==> config.mk <==
export PLATFORM = asap7
export DESIGN_NAME = cache_arbiter
export DESIGN_NICKNAME = d
export VERILOG_FILES = /design/src/rtl/cache_arbiter.sv
export SDC_FILE = /design/constraint.sdc
export NUM_CORES = 1
export LEC_CHECK = 0
export ABC_AREA = 0
export BUFFER_PORTS_ARGS = -buffer_cell BUFx2_ASAP7_75t_R
export CAP_MARGIN = 25
export CORE_AREA = 1 1 46.7 46.9
export CORNER = WC
export DETAILED_ROUTE_END_ITERATION = 8
export DIE_AREA = 0 0 47.7 47.9
export PLACE_DENSITY_LB_ADDON = 0.3
export SLEW_MARGIN = 20
export SYNTH_ARGS = -nofsm -noshare
export SYNTH_HDL_FRONTEND = slang
export SYNTH_SLANG_ARGS = --single-unit
export TNS_END_PERCENT = 100
==> constraint.sdc <==
# times in ps, capacitances in fF
create_clock -name clk -period 465 [get_ports clk]
set_clock_uncertainty 20 [all_clocks]
set_input_delay 23.25 -clock clk [delete_from_list [all_inputs] [get_ports clk]]
set_output_delay 23.25 -clock clk [all_outputs]
set_load 1 [all_outputs]
==> src/rtl/cache_arbiter.sv <==
// Shares one memory line port between the I-cache and the D-cache.
// Each grant is latched and run to completion, then a one-cycle DONE turnaround; ties alternate.
module cache_arbiter #(
   parameter int ADDR_WIDTH = 32,
   parameter int LINE_WIDTH = 256
) (
   input  logic                  clk,
   input  logic                  rst,
   input  logic                  i_read,
   input  logic [ADDR_WIDTH-1:0] i_address,
   output logic [LINE_WIDTH-1:0] i_rdata,
   output logic                  i_resp,
   input  logic                  d_read,
   input  logic                  d_write,
   input  logic [ADDR_WIDTH-1:0] d_address,
   input  logic [LINE_WIDTH-1:0] d_wdata,
   output logic [LINE_WIDTH-1:0] d_rdata,
   output logic                  d_resp,
   output logic                  mem_read,
   output logic                  mem_write,
   output logic [ADDR_WIDTH-1:0] mem_address,
   output logic [LINE_WIDTH-1:0] mem_wdata,
   input  logic [LINE_WIDTH-1:0] mem_rdata,
   input  logic                  mem_resp,
   output logic                  busy
);

   typedef enum logic [1:0] {
      IDLE   = 2'd0,
      I_BUSY = 2'd1,
      D_BUSY = 2'd2,
      DONE   = 2'd3
   } state_t;

   state_t                state_q, state_d;
   logic                  last_d_q, last_d_d;
   logic                  write_q, write_d;
   logic [ADDR_WIDTH-1:0] addr_q, addr_d;
   logic [LINE_WIDTH-1:0] wdata_q, wdata_d;
   logic [LINE_WIDTH-1:0] i_rdata_q, i_rdata_d;
   logic [LINE_WIDTH-1:0] d_rdata_q, d_rdata_d;
   logic                  i_resp_q, i_resp_d;
   logic                  d_resp_q, d_resp_d;
   logic                  d_pending_s;
   logic                  grant_d_s;
   logic                  in_busy_s;

   // Next-state, grant decision and transaction latches.
   always_comb begin
      state_d     = state_q;
      last_d_d    = last_d_q;
      write_d     = write_q;
      addr_d      = addr_q;
      wdata_d     = wdata_q;
      i_rdata_d   = i_rdata_q;
      d_rdata_d   = d_rdata_q;
      i_resp_d    = 1'b0;
      d_resp_d    = 1'b0;
      d_pending_s = d_read | d_write;
      grant_d_s   = 1'b0;
      case (state_q)
         IDLE: begin
            if (i_read | d_pending_s) begin
               // On a tie the side that did not win last time gets the port.
               grant_d_s = d_pending_s & (~i_read | ~last_d_q);
               last_d_d  = grant_d_s;
               if (grant_d_s) begin
                  state_d = D_BUSY;
                  addr_d  = d_address;
                  write_d = d_write;
                  wdata_d = d_wdata;
               end else begin
                  state_d = I_BUSY;
                  addr_d  = i_address;
                  write_d = 1'b0;
               end
            end else begin
               state_d = IDLE;
            end
         end
         I_BUSY: begin
            if (mem_resp) begin
               state_d   = DONE;
               i_resp_d  = 1'b1;
               i_rdata_d = mem_rdata;
            end else begin
               state_d = I_BUSY;
            end
         end
         D_BUSY: begin
            if (mem_resp) begin
               state_d  = DONE;
               d_resp_d = 1'b1;
               if (!write_q) begin
                  d_rdata_d = mem_rdata;
               end else begin
                  d_rdata_d = d_rdata_q;
               end
            end else begin
               state_d = D_BUSY;
            end
         end
         DONE:    state_d = IDLE;
         default: state_d = IDLE;
      endcase
   end

   // State and latch registers; reset abandons any transaction in flight.
   always_ff @(posedge clk or negedge rst) begin
      if (!rst) begin
         state_q   <= IDLE;
         last_d_q  <= 1'b0;
         write_q   <= 1'b0;
         addr_q    <= '0;
         wdata_q   <= '0;
         i_rdata_q <= '0;
         d_rdata_q <= '0;
         i_resp_q  <= 1'b0;
         d_resp_q  <= 1'b0;
      end else begin
         state_q   <= state_d;
         last_d_q  <= last_d_d;
         write_q   <= write_d;
         addr_q    <= addr_d;
         wdata_q   <= wdata_d;
         i_rdata_q <= i_rdata_d;
         d_rdata_q <= d_rdata_d;
         i_resp_q  <= i_resp_d;
         d_resp_q  <= d_resp_d;
      end
   end

   // Strobes decode straight from state so they fall together with an async reset.
   assign in_busy_s   = (state_q == I_BUSY) || (state_q == D_BUSY);
   assign busy        = in_busy_s;
   assign mem_read    = in_busy_s & ~write_q;
   assign mem_write   = in_busy_s & write_q;
   assign mem_address = in_busy_s ? addr_q : '0;
   assign mem_wdata   = (in_busy_s & write_q) ? wdata_q : '0;
   assign i_rdata     = i_rdata_q;
   assign d_rdata     = d_rdata_q;
   assign i_resp      = i_resp_q;
   assign d_resp      = d_resp_q;

endmodule

==> asap7_excerpts/config.mk <==
# Some lines of asap7/config.mk
# The design's config.mk overrides what is set with ?=.
export DONT_USE_CELLS          = *x1p*_ASAP7* *xp*_ASAP7*
export DONT_USE_CELLS          += SDF* ICG*
export IO_PLACER_H             ?= M4
export IO_PLACER_V             ?= M5
export PLACE_DENSITY ?= 0.60
export MIN_ROUTING_LAYER       ?= M2
export MIN_CLK_ROUTING_LAYER   ?= M4
export MAX_ROUTING_LAYER       ?= M7
==> asap7_excerpts/tech.lef <==
# Some lines of asap7/lef/asap7_tech_1x_201209.lef
LAYER M2
  TYPE ROUTING ;
  DIRECTION HORIZONTAL ;
  WIDTH 0.018 ;
  PITCH 0.045 0.036 ;
END M2
LAYER M3
  TYPE ROUTING ;
  DIRECTION VERTICAL ;
  PITCH 0.036 ;
  WIDTH 0.018 ;
END M3
LAYER M4
  TYPE ROUTING ;
  DIRECTION HORIZONTAL ;
  PITCH 0.048 ;
  WIDTH 0.024 ;
END M4
LAYER M5
  TYPE ROUTING ;
  DIRECTION VERTICAL ;
  PITCH 0.048 ;
  WIDTH 0.024 ;
END M5
LAYER M6
  TYPE ROUTING ;
  DIRECTION HORIZONTAL ;
  PITCH 0.064 ;
  WIDTH 0.032 ;
END M6
LAYER M7
  TYPE ROUTING ;
  DIRECTION VERTICAL ;
  PITCH 0.064 ;
  WIDTH 0.032 ;
  TYPE ROUTING ;
  DIRECTION VERTICAL ;
END M7
# Some lines of asap7/lef/asap7sc7p5t_28_R_1x_220121a.lef
SITE asap7sc7p5t
  CLASS CORE ;
  SIZE 0.054 BY 0.270 ;
END asap7sc7p5t
==> asap7_excerpts/setRC.tcl <==
# Some lines of asap7/setRC.tcl
# Resistance in kohm and capacitance in fF, per um of wire. Final timing uses extracted values instead.
set_layer_rc -layer M2 -resistance 4.62311E-02 -capacitance 1.84542E-01
set_layer_rc -layer M3 -resistance 3.63251E-02 -capacitance 1.53955E-01
set_layer_rc -layer M4 -resistance 2.03083E-02 -capacitance 1.89434E-01
set_layer_rc -layer M5 -resistance 1.93005E-02 -capacitance 1.71593E-01
set_layer_rc -layer M6 -resistance 1.18619E-02 -capacitance 1.76146E-01
set_layer_rc -layer M7 -resistance 1.25311E-02 -capacitance 1.47030E-01
set_wire_rc -signal -resistance 3.23151E-02 -capacitance 1.73323E-01
set_wire_rc -clock -resistance 5.13971E-02 -capacitance 1.44549E-01
==> asap7_excerpts/cells.lib <==
/* Parts of the Liberty data used for synthesis and timing (excerpt, values as in the source).
   Cells: for some kinds of gate, the type with the most total area after synthesis of run 1. Some
   cells of the worst setup path after synthesis of run 1 are included. Delay tables are given for
   some arcs of that path. Where several tables fit an arc's edges, the slowest sets its delay;
   tables that set no delay on this path are left out. Units and nominal conditions, the same in
   each file, are given once. Everything else is left out. */
/* asap7/lib/NLDM/asap7sc7p5t_AO_RVT_SS_nldm_211120.lib.gz */
library (asap7sc7p5t_AO_RVT_SS_nldm_211120) {
  delay_model : table_lookup;
  capacitive_load_unit (1,ff);
  leakage_power_unit : "1pW";
  time_unit : "1ps";
  voltage_unit : "1V";
  input_threshold_pct_fall : 50;
  input_threshold_pct_rise : 50;
  nom_temperature : 100;
  nom_voltage : 0.63;
  output_threshold_pct_fall : 50;
  output_threshold_pct_rise : 50;
  slew_lower_threshold_pct_fall : 10;
  slew_lower_threshold_pct_rise : 10;
  slew_upper_threshold_pct_fall : 90;
  slew_upper_threshold_pct_rise : 90;
  operating_conditions (PVT_0P63V_100C) {
    process : 1;
    temperature : 100;
    voltage : 0.63;
  }
  cell (AO21x1_ASAP7_75t_R) {
    area : 0.08748;
    leakage_power () {
      value : 1595.57;
    }
    pin (Y) {
      direction : output;
      function : "(A1 * A2) + (B)";
    }
    pin (A1) {
      direction : input;
      capacitance : 0.514506;
      rise_capacitance : 0.514506;
      fall_capacitance : 0.50706;
    }
    pin (A2) {
      direction : input;
      capacitance : 0.528252;
      rise_capacitance : 0.528014;
      fall_capacitance : 0.528252;
    }
    pin (B) {
      direction : input;
      capacitance : 0.529141;
      rise_capacitance : 0.525341;
      fall_capacitance : 0.529141;
    }
  }
}
/* asap7/lib/NLDM/asap7sc7p5t_INVBUF_RVT_SS_nldm_220122.lib.gz */
library (asap7sc7p5t_INVBUF_RVT_SS_nldm_211120) {
  lu_table_template (delay_template_7x7_x1) {
    variable_1 : input_net_transition;
    variable_2 : total_output_net_capacitance;
  }
  cell (BUFx12f_ASAP7_75t_R) {
    area : 0.26244;
    pin (Y) {
      direction : output;
      function : "A";
      timing () {
        related_pin : "A";
        timing_sense : positive_unate;
        timing_type : combinational;
        cell_fall (delay_template_7x7_x1) {
          index_1 ("5, 10, 20, 40, 80, 160, 320");
          index_2 ("5.76, 11.52, 23.04, 46.08, 92.16, 184.32, 368.64");
          values ( \
            "23.6918, 27.183, 32.9669, 43.2012, 62.624, 100.929, 177.244", \
            "25.4986, 28.969, 34.8363, 45.0602, 64.4995, 102.77, 179.099", \
            "29.0593, 32.5401, 38.3437, 48.5893, 68.0338, 106.332, 182.655", \
            "35.9052, 39.4659, 45.3064, 55.5714, 74.96, 113.255, 189.539", \
            "45.8674, 49.6192, 55.7432, 66.1975, 85.6424, 123.823, 200.111", \
            "59.0847, 63.2252, 69.7302, 80.5908, 100.303, 138.447, 214.637", \
            "76.0352, 80.6907, 87.8992, 99.342, 119.361, 157.613, 233.772" \
          );
        }
      }
    }
    pin (A) {
      direction : input;
      capacitance : 2.17579;
      rise_capacitance : 2.17579;
      fall_capacitance : 2.17482;
    }
  }
}
/* asap7/lib/NLDM/asap7sc7p5t_OA_RVT_SS_nldm_211120.lib.gz */
library (asap7sc7p5t_OA_RVT_SS_nldm_211120) {
  lu_table_template (delay_template_7x7_x1) {
    variable_1 : input_net_transition;
    variable_2 : total_output_net_capacitance;
  }
  cell (OA211x2_ASAP7_75t_R) {
    area : 0.11664;
    pin (Y) {
      direction : output;
      function : "(A1 * B * C) + (A2 * B * C)";
      timing () {
        related_pin : "C";
        timing_sense : positive_unate;
        timing_type : combinational;
        when : "(A1 * A2 * B)";
        cell_fall (delay_template_7x7_x1) {
          index_1 ("5, 10, 20, 40, 80, 160, 320");
          index_2 ("1.44, 2.88, 5.76, 11.52, 23.04, 46.08, 92.16");
          values ( \
            "55.3076, 61.622, 71.4805, 87.7391, 116.997, 173.55, 285.534", \
            "56.8892, 63.1709, 73.0247, 89.2667, 118.586, 175.052, 287.016", \
            "60.2558, 66.5479, 76.3532, 92.6877, 122.004, 178.452, 290.452", \
            "67.6786, 73.9354, 83.786, 100.105, 129.462, 185.945, 297.911", \
            "82.7357, 88.9136, 98.7675, 115.105, 144.441, 200.895, 312.886", \
            "109.168, 115.834, 126.065, 142.508, 171.878, 228.248, 340.224", \
            "146.833, 154.321, 165.662, 183.218, 213.314, 269.73, 381.673" \
          );
        }
      }
    }
    pin (A1) {
      direction : input;
      capacitance : 0.452518;
      rise_capacitance : 0.450054;
      fall_capacitance : 0.452518;
    }
    pin (A2) {
      direction : input;
      capacitance : 0.481403;
      rise_capacitance : 0.481403;
      fall_capacitance : 0.480953;
    }
    pin (B) {
      direction : input;
      capacitance : 0.364942;
      rise_capacitance : 0.364942;
      fall_capacitance : 0.359935;
    }
    pin (C) {
      direction : input;
      capacitance : 0.375156;
      rise_capacitance : 0.375156;
      fall_capacitance : 0.368269;
    }
  }
}
/* asap7/lib/NLDM/asap7sc7p5t_SEQ_RVT_SS_nldm_220123.lib */
library (asap7sc7p5t_SEQ_RVT_SS_nldm_220123) {
  cell (DFFASRHQNx1_ASAP7_75t_R) {
    area : 0.37908;
    leakage_power () {
      value : 4004.39;
    }
    pin (QN) {
      direction : output;
      function : "IQN";
    }
    pin (CLK) {
      direction : input;
      capacitance : 0.433982;
      rise_capacitance : 0.433982;
      fall_capacitance : 0.433396;
    }
    pin (D) {
      direction : input;
      capacitance : 0.527811;
      rise_capacitance : 0.527811;
      fall_capacitance : 0.521693;
    }
    pin (RESETN) {
      direction : input;
      capacitance : 0.704025;
      rise_capacitance : 0.704025;
      fall_capacitance : 0.701066;
    }
    pin (SETN) {
      direction : input;
      capacitance : 1.02641;
      rise_capacitance : 1.02641;
      fall_capacitance : 1.0259;
    }
    ff (IQN,IQNN) {
      clear : "!SETN";
      clocked_on : "CLK";
      next_state : "!D";
      preset : "!RESETN";
    }
  }
}
/* asap7/lib/NLDM/asap7sc7p5t_SIMPLE_RVT_SS_nldm_211120.lib.gz */
library (asap7sc7p5t_SIMPLE_RVT_SS_nldm_211120) {
  lu_table_template (delay_template_7x7_x1) {
    variable_1 : input_net_transition;
    variable_2 : total_output_net_capacitance;
  }
  cell (NOR2x1_ASAP7_75t_R) {
    area : 0.08748;
    leakage_power () {
      value : 1352.53;
    }
    pin (Y) {
      direction : output;
      function : "(!A * !B)";
      timing () {
        related_pin : "B";
        timing_sense : negative_unate;
        timing_type : combinational;
        cell_rise (delay_template_7x7_x1) {
          index_1 ("5, 10, 20, 40, 80, 160, 320");
          index_2 ("0.72, 1.44, 2.88, 5.76, 11.52, 23.04, 46.08");
          values ( \
            "12.1889, 16.9342, 26.1668, 44.5129, 81.1016, 154.208, 300.317", \
            "13.4956, 18.2622, 27.5688, 45.9378, 82.7083, 155.675, 301.895", \
            "16.5138, 21.2471, 30.6211, 48.9933, 85.4895, 158.619, 304.702", \
            "20.4932, 26.8619, 36.9603, 55.316, 91.9271, 164.929, 310.919", \
            "25.4163, 33.7926, 47.462, 68.3238, 104.858, 177.894, 323.032", \
            "30.898, 42.3245, 60.5409, 88.2329, 130.883, 203.894, 349.498", \
            "36.5327, 51.5052, 75.9461, 112.316, 169.817, 256.109, 400.973" \
          );
        }
      }
    }
    pin (A) {
      direction : input;
      capacitance : 0.940205;
      rise_capacitance : 0.913092;
      fall_capacitance : 0.940205;
    }
    pin (B) {
      direction : input;
      capacitance : 0.955654;
      rise_capacitance : 0.955654;
      fall_capacitance : 0.953931;
    }
  }
}
Cells and area after synthesis of run 1, for the excerpt's cell types:

Cells by type
* DFFASRHQNx1: number 806, area of all instances 305.538 um^2
* NOR2x1: number 1055, area of all instances 92.291 um^2
* AO21x1: number 581, area of all instances 50.826 um^2
* BUFx12f: number 28, area of all instances 7.348 um^2
* OA211x2: number 34, area of all instances 3.966 um^2
* other types (17): number 1019, area of all instances 70.596 um^2
* total: number 3523, area of all instances 530.566 um^2

Cell delays on the worst setup path before layout of run 1:

Ideal clock, no wire load.

* path kind: reg-to-reg
* launch clock arrival: 0.0 ps

Arc by arc
* DFFASRHQNx1: arc CLK to QN, transitions rise to fall, input transition 0.0 ps, output load 3.33 fF, cell delay 105.3 ps, output arrival 105.3 ps
* AND2x2: arc B to Y, transitions fall to fall, input transition 64.3 ps, output load 1.90 fF, cell delay 49.3 ps, output arrival 154.5 ps
* OA211x2: arc C to Y, transitions fall to fall, input transition 19.2 ps, output load 2.17 fF, cell delay 63.2 ps, output arrival 217.7 ps
* BUFx12f: arc A to Y, transitions fall to fall, input transition 28.3 ps, output load 13.22 fF, cell delay 36.3 ps, output arrival 254.0 ps
* BUFx12f: arc A to Y, transitions fall to fall, input transition 19.7 ps, output load 21.75 fF, cell delay 37.6 ps, output arrival 291.6 ps
* BUFx12f: arc A to Y, transitions fall to fall, input transition 27.0 ps, output load 9.54 fF, cell delay 33.7 ps, output arrival 325.3 ps
* NOR2x1: arc B to Y, transitions fall to rise, input transition 16.4 ps, output load 0.53 fF, cell delay 14.2 ps, output arrival 339.5 ps
* AO21x2: arc B to Y, transitions rise to rise, input transition 21.2 ps, output load 0.53 fF, cell delay 24.8 ps, output arrival 364.3 ps

* arrival: 364.3 ps
* data required time: 411.1 ps
* slack: 46.8 ps

==> metrics.md, run 1 <==
| Metric | Value |
|---|---|
| Min Tclk post-route | 538.6 ps |
| Min setup slack post-route | -73.61 ps |
| Yosys cell types | 22 |
| Top FF cell, synth | DFFASRHQNx1 |
| Synth Warn # | 1 |
| Final hold vios | 0 |
| PwrDens | around 11,000 nW/um2 |
| R2R depth | 7 |
| CP max stage delay | slightly above 90 ps |
| Crit path max-delay cell type | DFFASRHQNx1 |
| Most frequent cells in the layout | BUFx2, NOR2x1, DFFASRHQNx1, TIEHIx1, AO21x1 |
| Critical path's top delay family | buffers and inverters |
| Tcrit/Tclk final | 1.158 |
| GR Layer Usage M3 | 0.1856 |
| Flip-flop and latch area | between 300 and 400 um2 |
| Hold WS | just over 6 ps |
| Maximum clock path buffer count | 3 |
| Post-DP HPWL | approximately 16 mm |
| Grt ovf | 0 |
| M2 global-route usage | 0.2168 |
| Largest net degree at the start of global routing | 73 |
| Via count | 53,060 |
| Failing checks | negative setup slack |
| RSZ-0062 raised after global routing | yes |
| Drc violations | 0 |
| Final setup violation count | 520 |
| CORE AREA | about 2100 um2 |
| CP max FO | 10 |
| Outcome | complete, but fails checks |
| Placed Area | between 600 and 700 um2 |
| Final Cell Area | between 800 and 900 um2 |
| DP Worst Slack | between 8 and 9 ps |
| DR iter-0 viols | 1,241 |
| Clock root buffer | BUFx16f |
| Worst rel slew slack | 0.2657 |
| Starting Density | 0.2548 |
| Static leakage | ~9.5 uW |
| Gr usage total | 0.1009 |
| Setup TNS | -18,955 ps |
| CP bufs+invs | 3 |
| Vias in the first global route | 42,780 |
| IO Pins | 1,387 |
| Area Growth Syn to Fin | 67.71% |
| Clk slew on worst S/H paths | around 22 ps |
| Post-DR vias/cell | 6.170 |
| M4 WL | 3.238 mm |
| Post-Syn Instances | about 3,500 |
| Num CTS Buffers | 50 |
| Seq/Total Area, Yosys | 0.5759 |
| Yosys reg bits | between 800 and 900 |
| Leading cell type in the layout, fill and taps excluded | BUFx2 |
| Row count | about 170 |
| WL M3 | 9.791 mm |
| Multi-input gate area | ~180 um2 |
| Worst-margin pin slew | roughly 230 ps |
| Number of buffers added on ports | approximately 1,400 |
| FF-to-FF setup slack | -30 ps |
| FF-to-FF End | wdata_q[190] |
| Max Cap Viol | 0 |
| Post-Route WL | 21.20 mm |
| CTS tree | built |
| Clock sinks | 806 |
| Startpoint Class | flop |
| Drt pass-1 iters | 5 |
| M4 usage | 0.05893 |
| Async S/R FF share, synth | 1.000 |
| Max Clk Rate | around 1900 MHz |
| FILL cells | ~9,500 |
| First-pass GRT wire length | around 28 mm |
| CP Class | reg2out |
| H-tree depth | 2 |
| Critical Path End Type | output pin |
| Max IR drop VDD | around 5.3 mV |
| Slew Viols, Final | 0 |
| Die W | 47.70 um |
| Worst-Skew Late Latency | 129 ps |
| Crit path DAT | 495 ps |
| WP data required | around 420 ps |
| Final #Nets | around 8,700 |
| GRT busiest layer | M2 |
| Min-Delay Path Class | in2async |
| Final ANT Viol Nets | 0 |
| Fraction of layout cells with a size suffix above 1 | 0.5410 |
| GPL Wtd Cong | between 0.6 and 0.7 |
| Diodes inserted | 0 |
| Total power | around 9800 uW |
| Die Height | ~48 um |
| Mean area per synthesized cell | 0.1506 um2 |
| WL per Instance | around 2.5 um |
| CP Cell Sequence | XNOR2x2 > OR2x6 > BUFx12f > BUFx6f > NOR2x1 > BUFx3 |
| Post-Synthesis Cell Area | 530.6 um2 |
| Die area | roughly 2300 um2 |
| DRT M2 WL | 7.071 mm |
| RR Startpoint | state_q[0] |
==> power breakdown <==
| part | internal (uW) | switching [uW] |
|---|---|---|
| registers | 2800 | 708 |
| clock network | 962 | 636 |
| logic | 2480 | 2190 |
==> area by class of cell <==
class | count | share of cell area
clock buffer | 70 | 0.02776
clock inverter | 21 | 0.003982
inverter | 523 | 0.02571
multi-input combinational | 1969 | 0.2029
sequential | 806 | 0.3434
tap | 423 | 0.01386
tie | 806 | 0.03962
timing repair buffer | 3981 | 0.3428
==> worst register-to-register path: stages, from the launching register on <==
cell	delay (ps)
DFFASRHQNx1	97
BUFx2	47
AND2x2	35
OA211x2	73
BUFx6f	45
BUFx5	70
NOR2x1	38
AO21x2	35
==> how the worst max path moves through the flow <==
stage | startpoint | to | slack (ps) | cells past startpoint
2_1_floorplan | state_q[0] | wdata_q[187] | 47 | 7
6_report | state_q[1] | mem_wdata[91] | -74 | 6
4_1_cts | state_q[1] | mem_wdata[151] | -87 | 6
3_5_place_dp | state_q[0] | wdata_q[215] | 8 | 6
3_3_place_gp | state_q[0] | wdata_q[43] | 11 | 6
5_1_grt | state_q[1] | mem_wdata[162] | -99 | 6
==> cell families after synthesis <==
| group | after synthesis | share of synthesized area |
|---|---|---|
| other | 1 | 0.00008244 |
| AOI/OAI and AO/OA | 871 | 0.1527 |
| and+or+nand+nor | 1097 | 0.1809 |
| xor gates and xnor gates | 1 | 0.0003023 |
| DFF | 806 | 0.5759 |
| buffers and inverters | 747 | 0.09019 |
==> stage by stage <==
stage,utilization,instances
finish,0.4274,8599
global route,0.4274,8599
CTS,0.3852,7429
detailed placement,0.3236,6087
global placement,0.3236,6087
floorplan,-,4328
==> synthesized netlist by cell type (3+ instances only) <==
master          n  area share
AND2x2          3     0.00049
AO21x1        581       0.096
AO21x2        220       0.042
BUFx12f        28       0.014
BUFx2          85       0.012
BUFx3          63       0.010
BUFx4f         37      0.0081
BUFx6f         11      0.0030
DFFASRHQNx1   806        0.58
INVx1         523       0.043
NAND2x1        32      0.0053
NOR2x1       1055        0.17
OA211x2        34      0.0075
OA21x2         33      0.0063
==> routing by layer <==
metal  part of all wire  vias to the layer above
M4                 0.15                      928
M6                    0                        0
M5                0.052                        2
M7                    0                        -
M3                 0.46                     4565
M1                    -                    19190
M2                 0.33                    28370
==> sequential cells by signal (all words and copies together) (netlist names), 2 cells and up <==
name,cells
addr_q,32
d_rdata,256
i_rdata,256
state_q,2
wdata_q,256
==> repair_timing <==
item                                     CTS  global route
pin swaps                                  1             0
endpoints found under the setup margin   299           811
hold buffers                            1240          1161
resized for setup                        252            39
setup buffers                              7             3
gates cloned                               4             3
hold endpoints to repair                1463           437
Note: power is estimated with default switching activity, not from simulation.
==> inputs of run 2 (changes only) <==
--- a/config.mk
+++ b/config.mk
@@ -10,10 +10,10 @@
 export CAP_MARGIN = 25
 export CORE_AREA = 1 1 46.7 46.9
 export CORNER = WC
+export CTS_BUF_LIST = BUFx4_ASAP7_75t_R BUFx8_ASAP7_75t_R BUFx16f_ASAP7_75t_R
 export DETAILED_ROUTE_END_ITERATION = 8
 export DIE_AREA = 0 0 47.7 47.9
 export PLACE_DENSITY_LB_ADDON = 0.3
-export SLEW_MARGIN = 20
 export SYNTH_ARGS = -nofsm -noshare
 export SYNTH_HDL_FRONTEND = slang
 export SYNTH_SLANG_ARGS = --single-unit
==> constraint.sdc (replaced) <==
# times in ps, capacitances in fF
create_clock -name clk -period 465 [get_ports clk]
set_clock_uncertainty 20 [all_clocks]
set_input_delay 23.25 -clock clk [delete_from_list [all_inputs] [get_ports clk]]
set_output_delay 23.25 -clock clk [all_outputs]
set_load 0.5 [all_outputs]
==> run 2 against run 1 <==
  * The run still ends with negative setup slack unresolved
  * Sequential share of layout area rose by 0.49 points
  * Routed wire length is essentially flat
  * Clock power fell by 21%
  * Final area shrank 1.4%
  * First-iteration DRC count is 9.8% lower
  * Setup slack worse by 16 ps
  * Via count shrank 0.20%
  * Power is 4.6% lower
  * Clock-buffer cell count shrank 5
  * Critical path type unchanged
  * Critical endpoint is now mem_wdata[85]
==> metrics.md, run 2 (synthesis results as in run 1) <==
| Metric | Value |
|---|---|
| Outcome | complete, but fails checks |
| Failing checks | negative setup slack |
| Die area | 2285 um2 (unchanged) |
| Maximum clock path buffer count | 3 (unchanged) |
| Post-Route WL | 21.21 mm (about the same) |
| Static leakage | 9.230 uW (-2.9%) |
| Final ANT Viol Nets | 0 (unchanged) |
| Slew Viols, Final | 0 (unchanged) |
| Clock root buffer | BUFx16f |
| Clk slew on worst S/H paths | 30 ps (+7 ps) |
| Vias in the first global route | 42,580 (-0.47%) |
| Worst-margin pin slew | 244.5 ps (+9.547 ps) |
| CTS tree | built |
| Pint | 5963 uW (-4.4%) |
| Starting Density | 0.2548 (unchanged) |
| Final setup violation count | 394 (-24%) |
| FF-to-FF setup slack | -22 ps (+8 ps) |
| Switch share | 0.3599 (-0.001289) |
| Number of buffers added on ports | 1,386 (unchanged) |
| Clock Power Share | 0.136 (-0.027) |
| WP data required | 422 ps (about the same) |
| Leading cell type in the layout, fill and taps excluded | BUFx2 |
| H-tree depth | 2 (unchanged) |
| Critical Path End Type | output pin |
| R2R depth | 7 (unchanged) |
| Sequential share of power | 0.374 (+0.015) |
| Final #Nets | 8,660 (-0.68%) |
| RSZ-0062 raised after global routing | yes |
| Tcrit/Tclk final | 1.192 (+0.03403) |
| IO Pins | 1,387 (unchanged) |
| Max Cap Viol | 0 (unchanged) |
| Clock sinks | 806 (unchanged) |
| Min Tclk post-route | 554.4 ps (+15.83 ps) |
| Diodes inserted | 0 (unchanged) |
| Final hold vios | 0 (unchanged) |
| PwrDens | 10,630 nW/um2 (-3.2%) |
| Post-route insts no fill | 8,538 (-0.71%) |
| Post-DP HPWL | 15.59 mm (+0.23%) |
| Fraction of layout cells with a size suffix above 1 | 0.5367 (-0.004313) |
| CORE AREA | 2082 um2 (unchanged) |
| DR iter-0 viols | 1,120 (-9.8%) |
| WL per Instance | 2.484 um (+0.75%) |
| Min-Delay Path Class | in2reg |
| Max Clk Rate | 1804 MHz (-2.9%) |
| Gr usage total | 0.1007 (-0.0002480) |
| GPL Wtd Cong | 0.6116 (+0.13%) |
| Total power | 9330 uW (-4.6%) |
| First-pass GRT wire length | 27.96 mm (-0.36%) |
| Largest net degree at the start of global routing | 76 (+4.1%) |
| Area Growth Syn to Fin | 65.36% |
| Via count | 52,960 (-0.20%) |
| Drc violations | 0 (unchanged) |
| WHS Path Cells | 5 |
| Startpoint Class | flop |
| Hold EP | i_rdata[6] |
| RR Startpoint | state_q[0] |
| Die W | 47.70 um (unchanged) |
| Fin util | 0.4214 (-0.005987) |
| DP Worst Slack | 1.024 ps (-7.147 ps) |
| Post-DR vias/cell | 6.202 (+0.52%) |
| Grt ovf | 0 (unchanged) |
| Inst Count DP | 6,089 (+0.033%) |
| Num CTS Buffers | 48 (-4.0%) |
| Crit path DAT | 511 ps (+16 ps) |
| Min setup slack post-route | -89.44 ps (-15.83 ps) |
| CP max FO | 19 (+9) |
| Hold path startpoint | mem_rdata[6] |
| Row count | 169 (unchanged) |
| FF-to-FF End | i_rdata[164] |
| Max IR drop VDD | 4.371 mV (-17%) |
| Most frequent cells in the layout | BUFx2, NOR2x1, DFFASRHQNx1, TIEHIx1, AO21x1 |
| Combinational share of power | 0.490 (+0.012) |
| CP Class | reg2out |
| Drt pass-1 iters | 4 (-1) |
| Switch Pwr | 3358 uW (-4.9%) |
| Die Height | 47.90 um (unchanged) |
| Worst-Skew Late Latency | 124 ps (-5 ps) |
| Worst rel slew slack | 0.2358 (-0.02983) |
run 2: cell types whose count changed in the layout (fill, tap and decap cells not counted), sizes merged:
| cell | delta |
|---|---|
| OR2 | +1 |
| BUF | -63 |
| CKINVDC | -2 |
| INV | +3 |
run 2: critical path, stage by stage (launching register included):
cell,delay (ps)
DFFASRHQNx1,105
XNOR2x2,69
OR2x6,50
BUFx12f,33
BUFx12f,48
NOR2x1,24
BUFx2,31
run 2: worst max-delay path by stage:
stage / startpoint / endpoint / cells after the start
final: state_q[1] / mem_wdata[85] / 6
after global routing: state_q[1] / mem_wdata[198] / 6
after CTS: state_q[1] / mem_wdata[98] / 6
after detailed placement: state_q[0] / i_rdata[235] / 7
after global placement: state_q[0] / i_rdata[235] / 7
after floorplan: state_q[0] / wdata_q[187] / 7
run 2: power groups by stage:
stage          sequential (uW)  clock [uW]  combinational (uW)
2_1_floorplan             3370           0                2640
3_3_place_gp              3480           0                3910
3_5_place_dp              3470           0                3930
4_1_cts                   3460        1280                4230
5_1_grt                   3530        1330                4800
6_report                  3490        1270                4580
run 2: routing by layer:
layer,global-route usage,share of wire,routed length [um]
M3,0.1814,0.45,9564
M6,0,0.00047,10
M5,0.04020,0.057,1209
M7,0,0,0
M2,0.2200,0.34,7140
M4,0.05941,0.15,3284
run 2: timing repair:
item                                     CTS  global route
pin swaps                                  1             1
setup buffers                              7             7
cloned                                     7             6
hold buffers                            1240          1095
endpoints found under the setup margin   325           677
hold endpoints to repair                1178           432
run 2: cell type report:
cell class                      instances  area, um2
Multi-Input combinational cell       1970      180.1
Tie cell                              806      35.25
Tap cell                              423      12.33
Timing Repair Buffer                 3923      300.5
Clock inverter                         22      2.814
Inverter                              523      22.89
Clock buffer                           65      17.86
Sequential cell                       806      305.5
Fill cell                            9594       1205
run 2: metrics by stage:
step                      instance area, um2  hold slack (ps)  TNS, ps
final                                  877.3            4.855   -19473
after global routing                   877.3           0.2033   -28694
after CTS                              790.5           -102.8   -24255
after detailed placement               673.7            30.12        0
after global placement                 673.7            30.96   -7.221
after floorplan                        565.8           -25.00        0
==> inputs of run 3 (changes only) <==
--- a/config.mk
+++ b/config.mk
@@ -5,14 +5,14 @@
 export SDC_FILE = /design/constraint.sdc
 export NUM_CORES = 1
 export LEC_CHECK = 0
-export ABC_AREA = 0
+export ABC_AREA = 1
 export BUFFER_PORTS_ARGS = -buffer_cell BUFx2_ASAP7_75t_R
 export CAP_MARGIN = 25
-export CORE_AREA = 1 1 46.7 46.9
+export CORE_AREA = 1 1 45.9 46.1
 export CORNER = WC
 export CTS_BUF_LIST = BUFx4_ASAP7_75t_R BUFx8_ASAP7_75t_R BUFx16f_ASAP7_75t_R
 export DETAILED_ROUTE_END_ITERATION = 8
-export DIE_AREA = 0 0 47.7 47.9
+export DIE_AREA = 0 0 46.9 47.1
 export PLACE_DENSITY_LB_ADDON = 0.3
 export SYNTH_ARGS = -nofsm -noshare
 export SYNTH_HDL_FRONTEND = slang
==> run 3 against run 2 <==
  * The run still ends with negative setup slack unresolved
  * Core utilization is 5.8 points higher
  * Setup slack lost 14 ps
  * Fmax decreased by 2.4%
  * Power fell by 1.2%
  * Largest power group unchanged
  * Sequential power is 10% lower
  * Global-route usage rose by 2.3 points
  * Clock-buffer cell count up 2
==> metrics.md, run 3 <==
| Metric | Value |
|---|---|
| Flip-flop and latch area | 305.5 um2 (unchanged) |
| Synth Warn # | 1 (unchanged) |
| Worst-margin pin slew | 239.5 ps (-4.987 ps) |
| FILL cells | 9,574 (-0.21%) |
| DR iter-0 viols | 1,083 (-3.3%) |
| Number of buffers added on ports | 1,386 (unchanged) |
| Yosys top cell by area | DFFASRHQNx1 |
| Failing checks | negative setup slack |
| Clock sinks | 806 (unchanged) |
| Max IR drop VDD | 4.886 mV (+12%) |
| H-tree depth | 2 (unchanged) |
| PwrDens | 9565 nW/um2 (-10%) |
| Final hold vios | 0 (unchanged) |
| Xor/xnor share of the synthesized area | 0 (-0.0003023) |
| Starting Density | 0.2982 (+0.04335) |
| Largest family of logic cells by synthesized area | compound AO/OA/AOI/OAI gates |
| Max Clk Rate | 1760 MHz (-2.4%) |
| Via count | 61,300 (+16%) |
| Yosys reg bits | 806 (unchanged) |
| Multi-input gate area | 214.1 um2 (+19%) |
| Area Growth Syn to Fin | 60.69% |
| Maximum clock path buffer count | 3 (unchanged) |
| Drc violations | 0 (unchanged) |
| Final Cell Area | 963.6 um2 (+9.8%) |
| Final ANT Viol Nets | 0 (unchanged) |
| Most frequent cells after synthesis | INVx1, OAI21x1, DFFASRHQNx1 |
| GPL Wtd Cong | 0.6191 (+1.2%) |
| WL per Instance | 2.599 um (+4.6%) |
| Min setup slack post-route | -103.1 ps (-13.67 ps) |
| Drt pass-1 iters | 6 (+2) |
| Seq/Total Area, Yosys | 0.5095 (-0.06639) |
| Post-DP HPWL | 18.51 mm (+19%) |
| Max Cap Viol | 0 (unchanged) |
| Compound-Gate Fraction of Synth Area | 0.2625 (+0.1099) |
| Async S/R FF share, synth | 1.000 (unchanged) |
| Critical Path End Type | output pin |
| Inst Count DP | 7,006 (+15%) |
| CP max FO | 14 (-5) |
| First-pass GRT wire length | 32.94 mm (+18%) |
| Post-synthesis simple-gate area fraction | 0.09192 (-0.08898) |
| Top FF cell, synth | DFFASRHQNx1 |
| Clock root buffer | BUFx16f |
| Final #Nets | 9,773 (+13%) |
| Placed Area | 750.2 um2 (+11%) |
| Grt ovf | 0 (unchanged) |
| Fraction of layout cells with a size suffix above 1 | 0.4963 (-0.04034) |
| Most frequent cells in the layout | BUFx2, INVx1, OAI21x1, DFFASRHQNx1, TIEHIx1 |
| Crit path DAT | 525 ps (+14 ps) |
| Tcrit/Tclk final | 1.222 (+0.02939) |
| Yosys cell types | 20 (-9.1%) |
| Dominant cells by area after synthesis | DFFASRHQNx1, OAI21x1, INVx1 |
| Post-DR vias/cell | 6.355 (+2.5%) |
| Post-Synthesis Cell Area | 599.7 um2 (+13%) |
| Mean area per synthesized cell | 0.1349 um2 (-10%) |
| Die Height | 47.10 um (-1.7%) |
| WP data required | 422 ps (about the same) |
| Min Tclk post-route | 568.1 ps (+13.67 ps) |
| IO Pins | 1,387 (unchanged) |
| Most common cell in the netlist | INVx1 |
| Row count | 166 (-1.8%) |
| CTS tree | built |
| Min-Delay Path Class | in2reg |
| Hold WS | 2.484 ps (-2.371 ps) |
| Worst-Skew Late Latency | 124 ps (about the same) |
| Slew Viols, Final | 0 (unchanged) |
| Final setup violation count | 775 (+97%) |
| Die area | 2209 um2 (-3.3%) |
| RSZ-0062 raised after global routing | yes |
| CORE AREA | 2011 um2 (-3.4%) |
| Post-route insts no fill | 9,646 (+13%) |
| Gr usage total | 0.1234 (+0.02268) |
| Adder-cell share of the synthesized area | 0 (unchanged) |
| Static leakage | 9.975 uW (+8.1%) |
| Clk slew on worst S/H paths | 22 ps (-8 ps) |
| CP Class | reg2out |
| Worst rel slew slack | 0.2514 (+0.01559) |
| Diodes inserted | 0 (unchanged) |
| Startpoint Class | flop |
| Fin util | 0.4791 (+0.05775) |
| Post-Route WL | 25.07 mm (+18%) |
| Num CTS Buffers | 50 (+4.2%) |
| Vias in the first global route | 50,800 (+19%) |
| Synth top area share | 0.5095 (-0.06639) |
| Outcome | complete, but fails checks |
| Post-Syn Instances | 4,444 (+26%) |
| Setup TNS | -33,824 ps (-14,351 ps) |
| Leading cell type in the layout, fill and taps excluded | BUFx2 |
| Largest net degree at the start of global routing | 69 (-9.2%) |
| Die W | 46.90 um (-1.7%) |
-- run 3: cell types whose count changed in the layout (fill, tap and decap cells not counted), sizes merged, moves of 3 or more --
cell,previous run,this run
AND2,3,34
AO21,801,1
BUF,3988,4233
CKINVDC,3,6
INV,542,1372
NAND2,32,297
NOR2,1055,292
OA21,33,257
OA211,34,0
OAI21,2,1122
OR2,3,0
-- run 3: per-layer routing --
| layer | part of all wire | track usage | vias to the layer above | routed length, um |
|---|---|---|---|---|
| M1 | - | - | 21810 | - |
| M2 | 0.31 | 0.2538 | 33150 | 7814 |
| M3 | 0.47 | 0.2368 | 5184 | 11760 |
| M4 | 0.15 | 0.06927 | 1121 | 3779 |
| M5 | 0.067 | 0.04982 | 20 | 1676 |
| M6 | 0.00088 | 0.0007240 | 12 | 22 |
| M7 | 0.00056 | 0 | - | 14 |
-- run 3: critical path: stages (launching register included) --
cell and delay, ps:
DFFASRHQNx1 95, BUFx3 41, NAND2x2 21, NAND2x2 21, NAND2x2 39, BUFx12f 43, BUFx3 37, BUFx6f 30
NOR2x1 20, BUFx2 35
-- run 3: layout make-up --
| class | instances | area share |
|---|---|---|
| well taps | 416 | 0.01259 |
| inverters | 1354 | 0.06153 |
| tie cells | 806 | 0.03658 |
| repair buffers | 4166 | 0.3271 |
| flip-flops and latches | 806 | 0.3171 |
| clock inverters | 24 | 0.004146 |
| multi-input cells | 2007 | 0.2222 |
| clock buffers | 67 | 0.01882 |
-- run 3: what timing repair did --
| action | 4_1_cts | 5_1_grt |
|---|---|---|
| setup buffers | 8 | 12 |
| endpoints found under the setup margin | 325 | 850 |
| hold endpoints to repair | 1085 | 736 |
| gates cloned | 5 | 4 |
| hold buffers | 1423 | 1097 |
| pin swaps | 2 | 0 |
| resized for setup | 59 | 69 |
-- run 3: logic make-up (layout without fill, tap and decap cells) --
logic type             count (synthesis)  in the layout
AO/OA/AOI/OAI                       1382           1382
buffers and inverters               1630           5611
flip-flops                           806            806
other                                  1            806
AND/OR/NAND/NOR                      625            625
-- run 3: power by group --
part	leakage (uW)	switching [uW]	internal (uW)
clock	0.440	643	673
sequential	1.92	406	2730
combinational	7.61	2690	2070
-- run 3: path summary, 6_finish.rpt --
path                                from             end  slack, ps  cells past startpoint
max in group asynchronous            rst     wdata_q[35]        198                      6
min reg2reg                 d_rdata[120]    d_rdata[120]         74                      3
max                           state_q[0]  mem_wdata[190]       -103                      9
min                        i_address[30]      addr_q[30]          2                      7
min in group asynchronous            rst     d_rdata[69]         36                      5
max reg2reg                   state_q[0]    d_rdata[123]        -49                      9
-- run 3: stage by stage --
stage,setup slack (ps),power (uW)
floorplan,24.33,5898
global placement,4.229,7377
detailed placement,1.198,7410
CTS,-109.6,8986
global route,-124.4,9529
finish,-103.1,9217
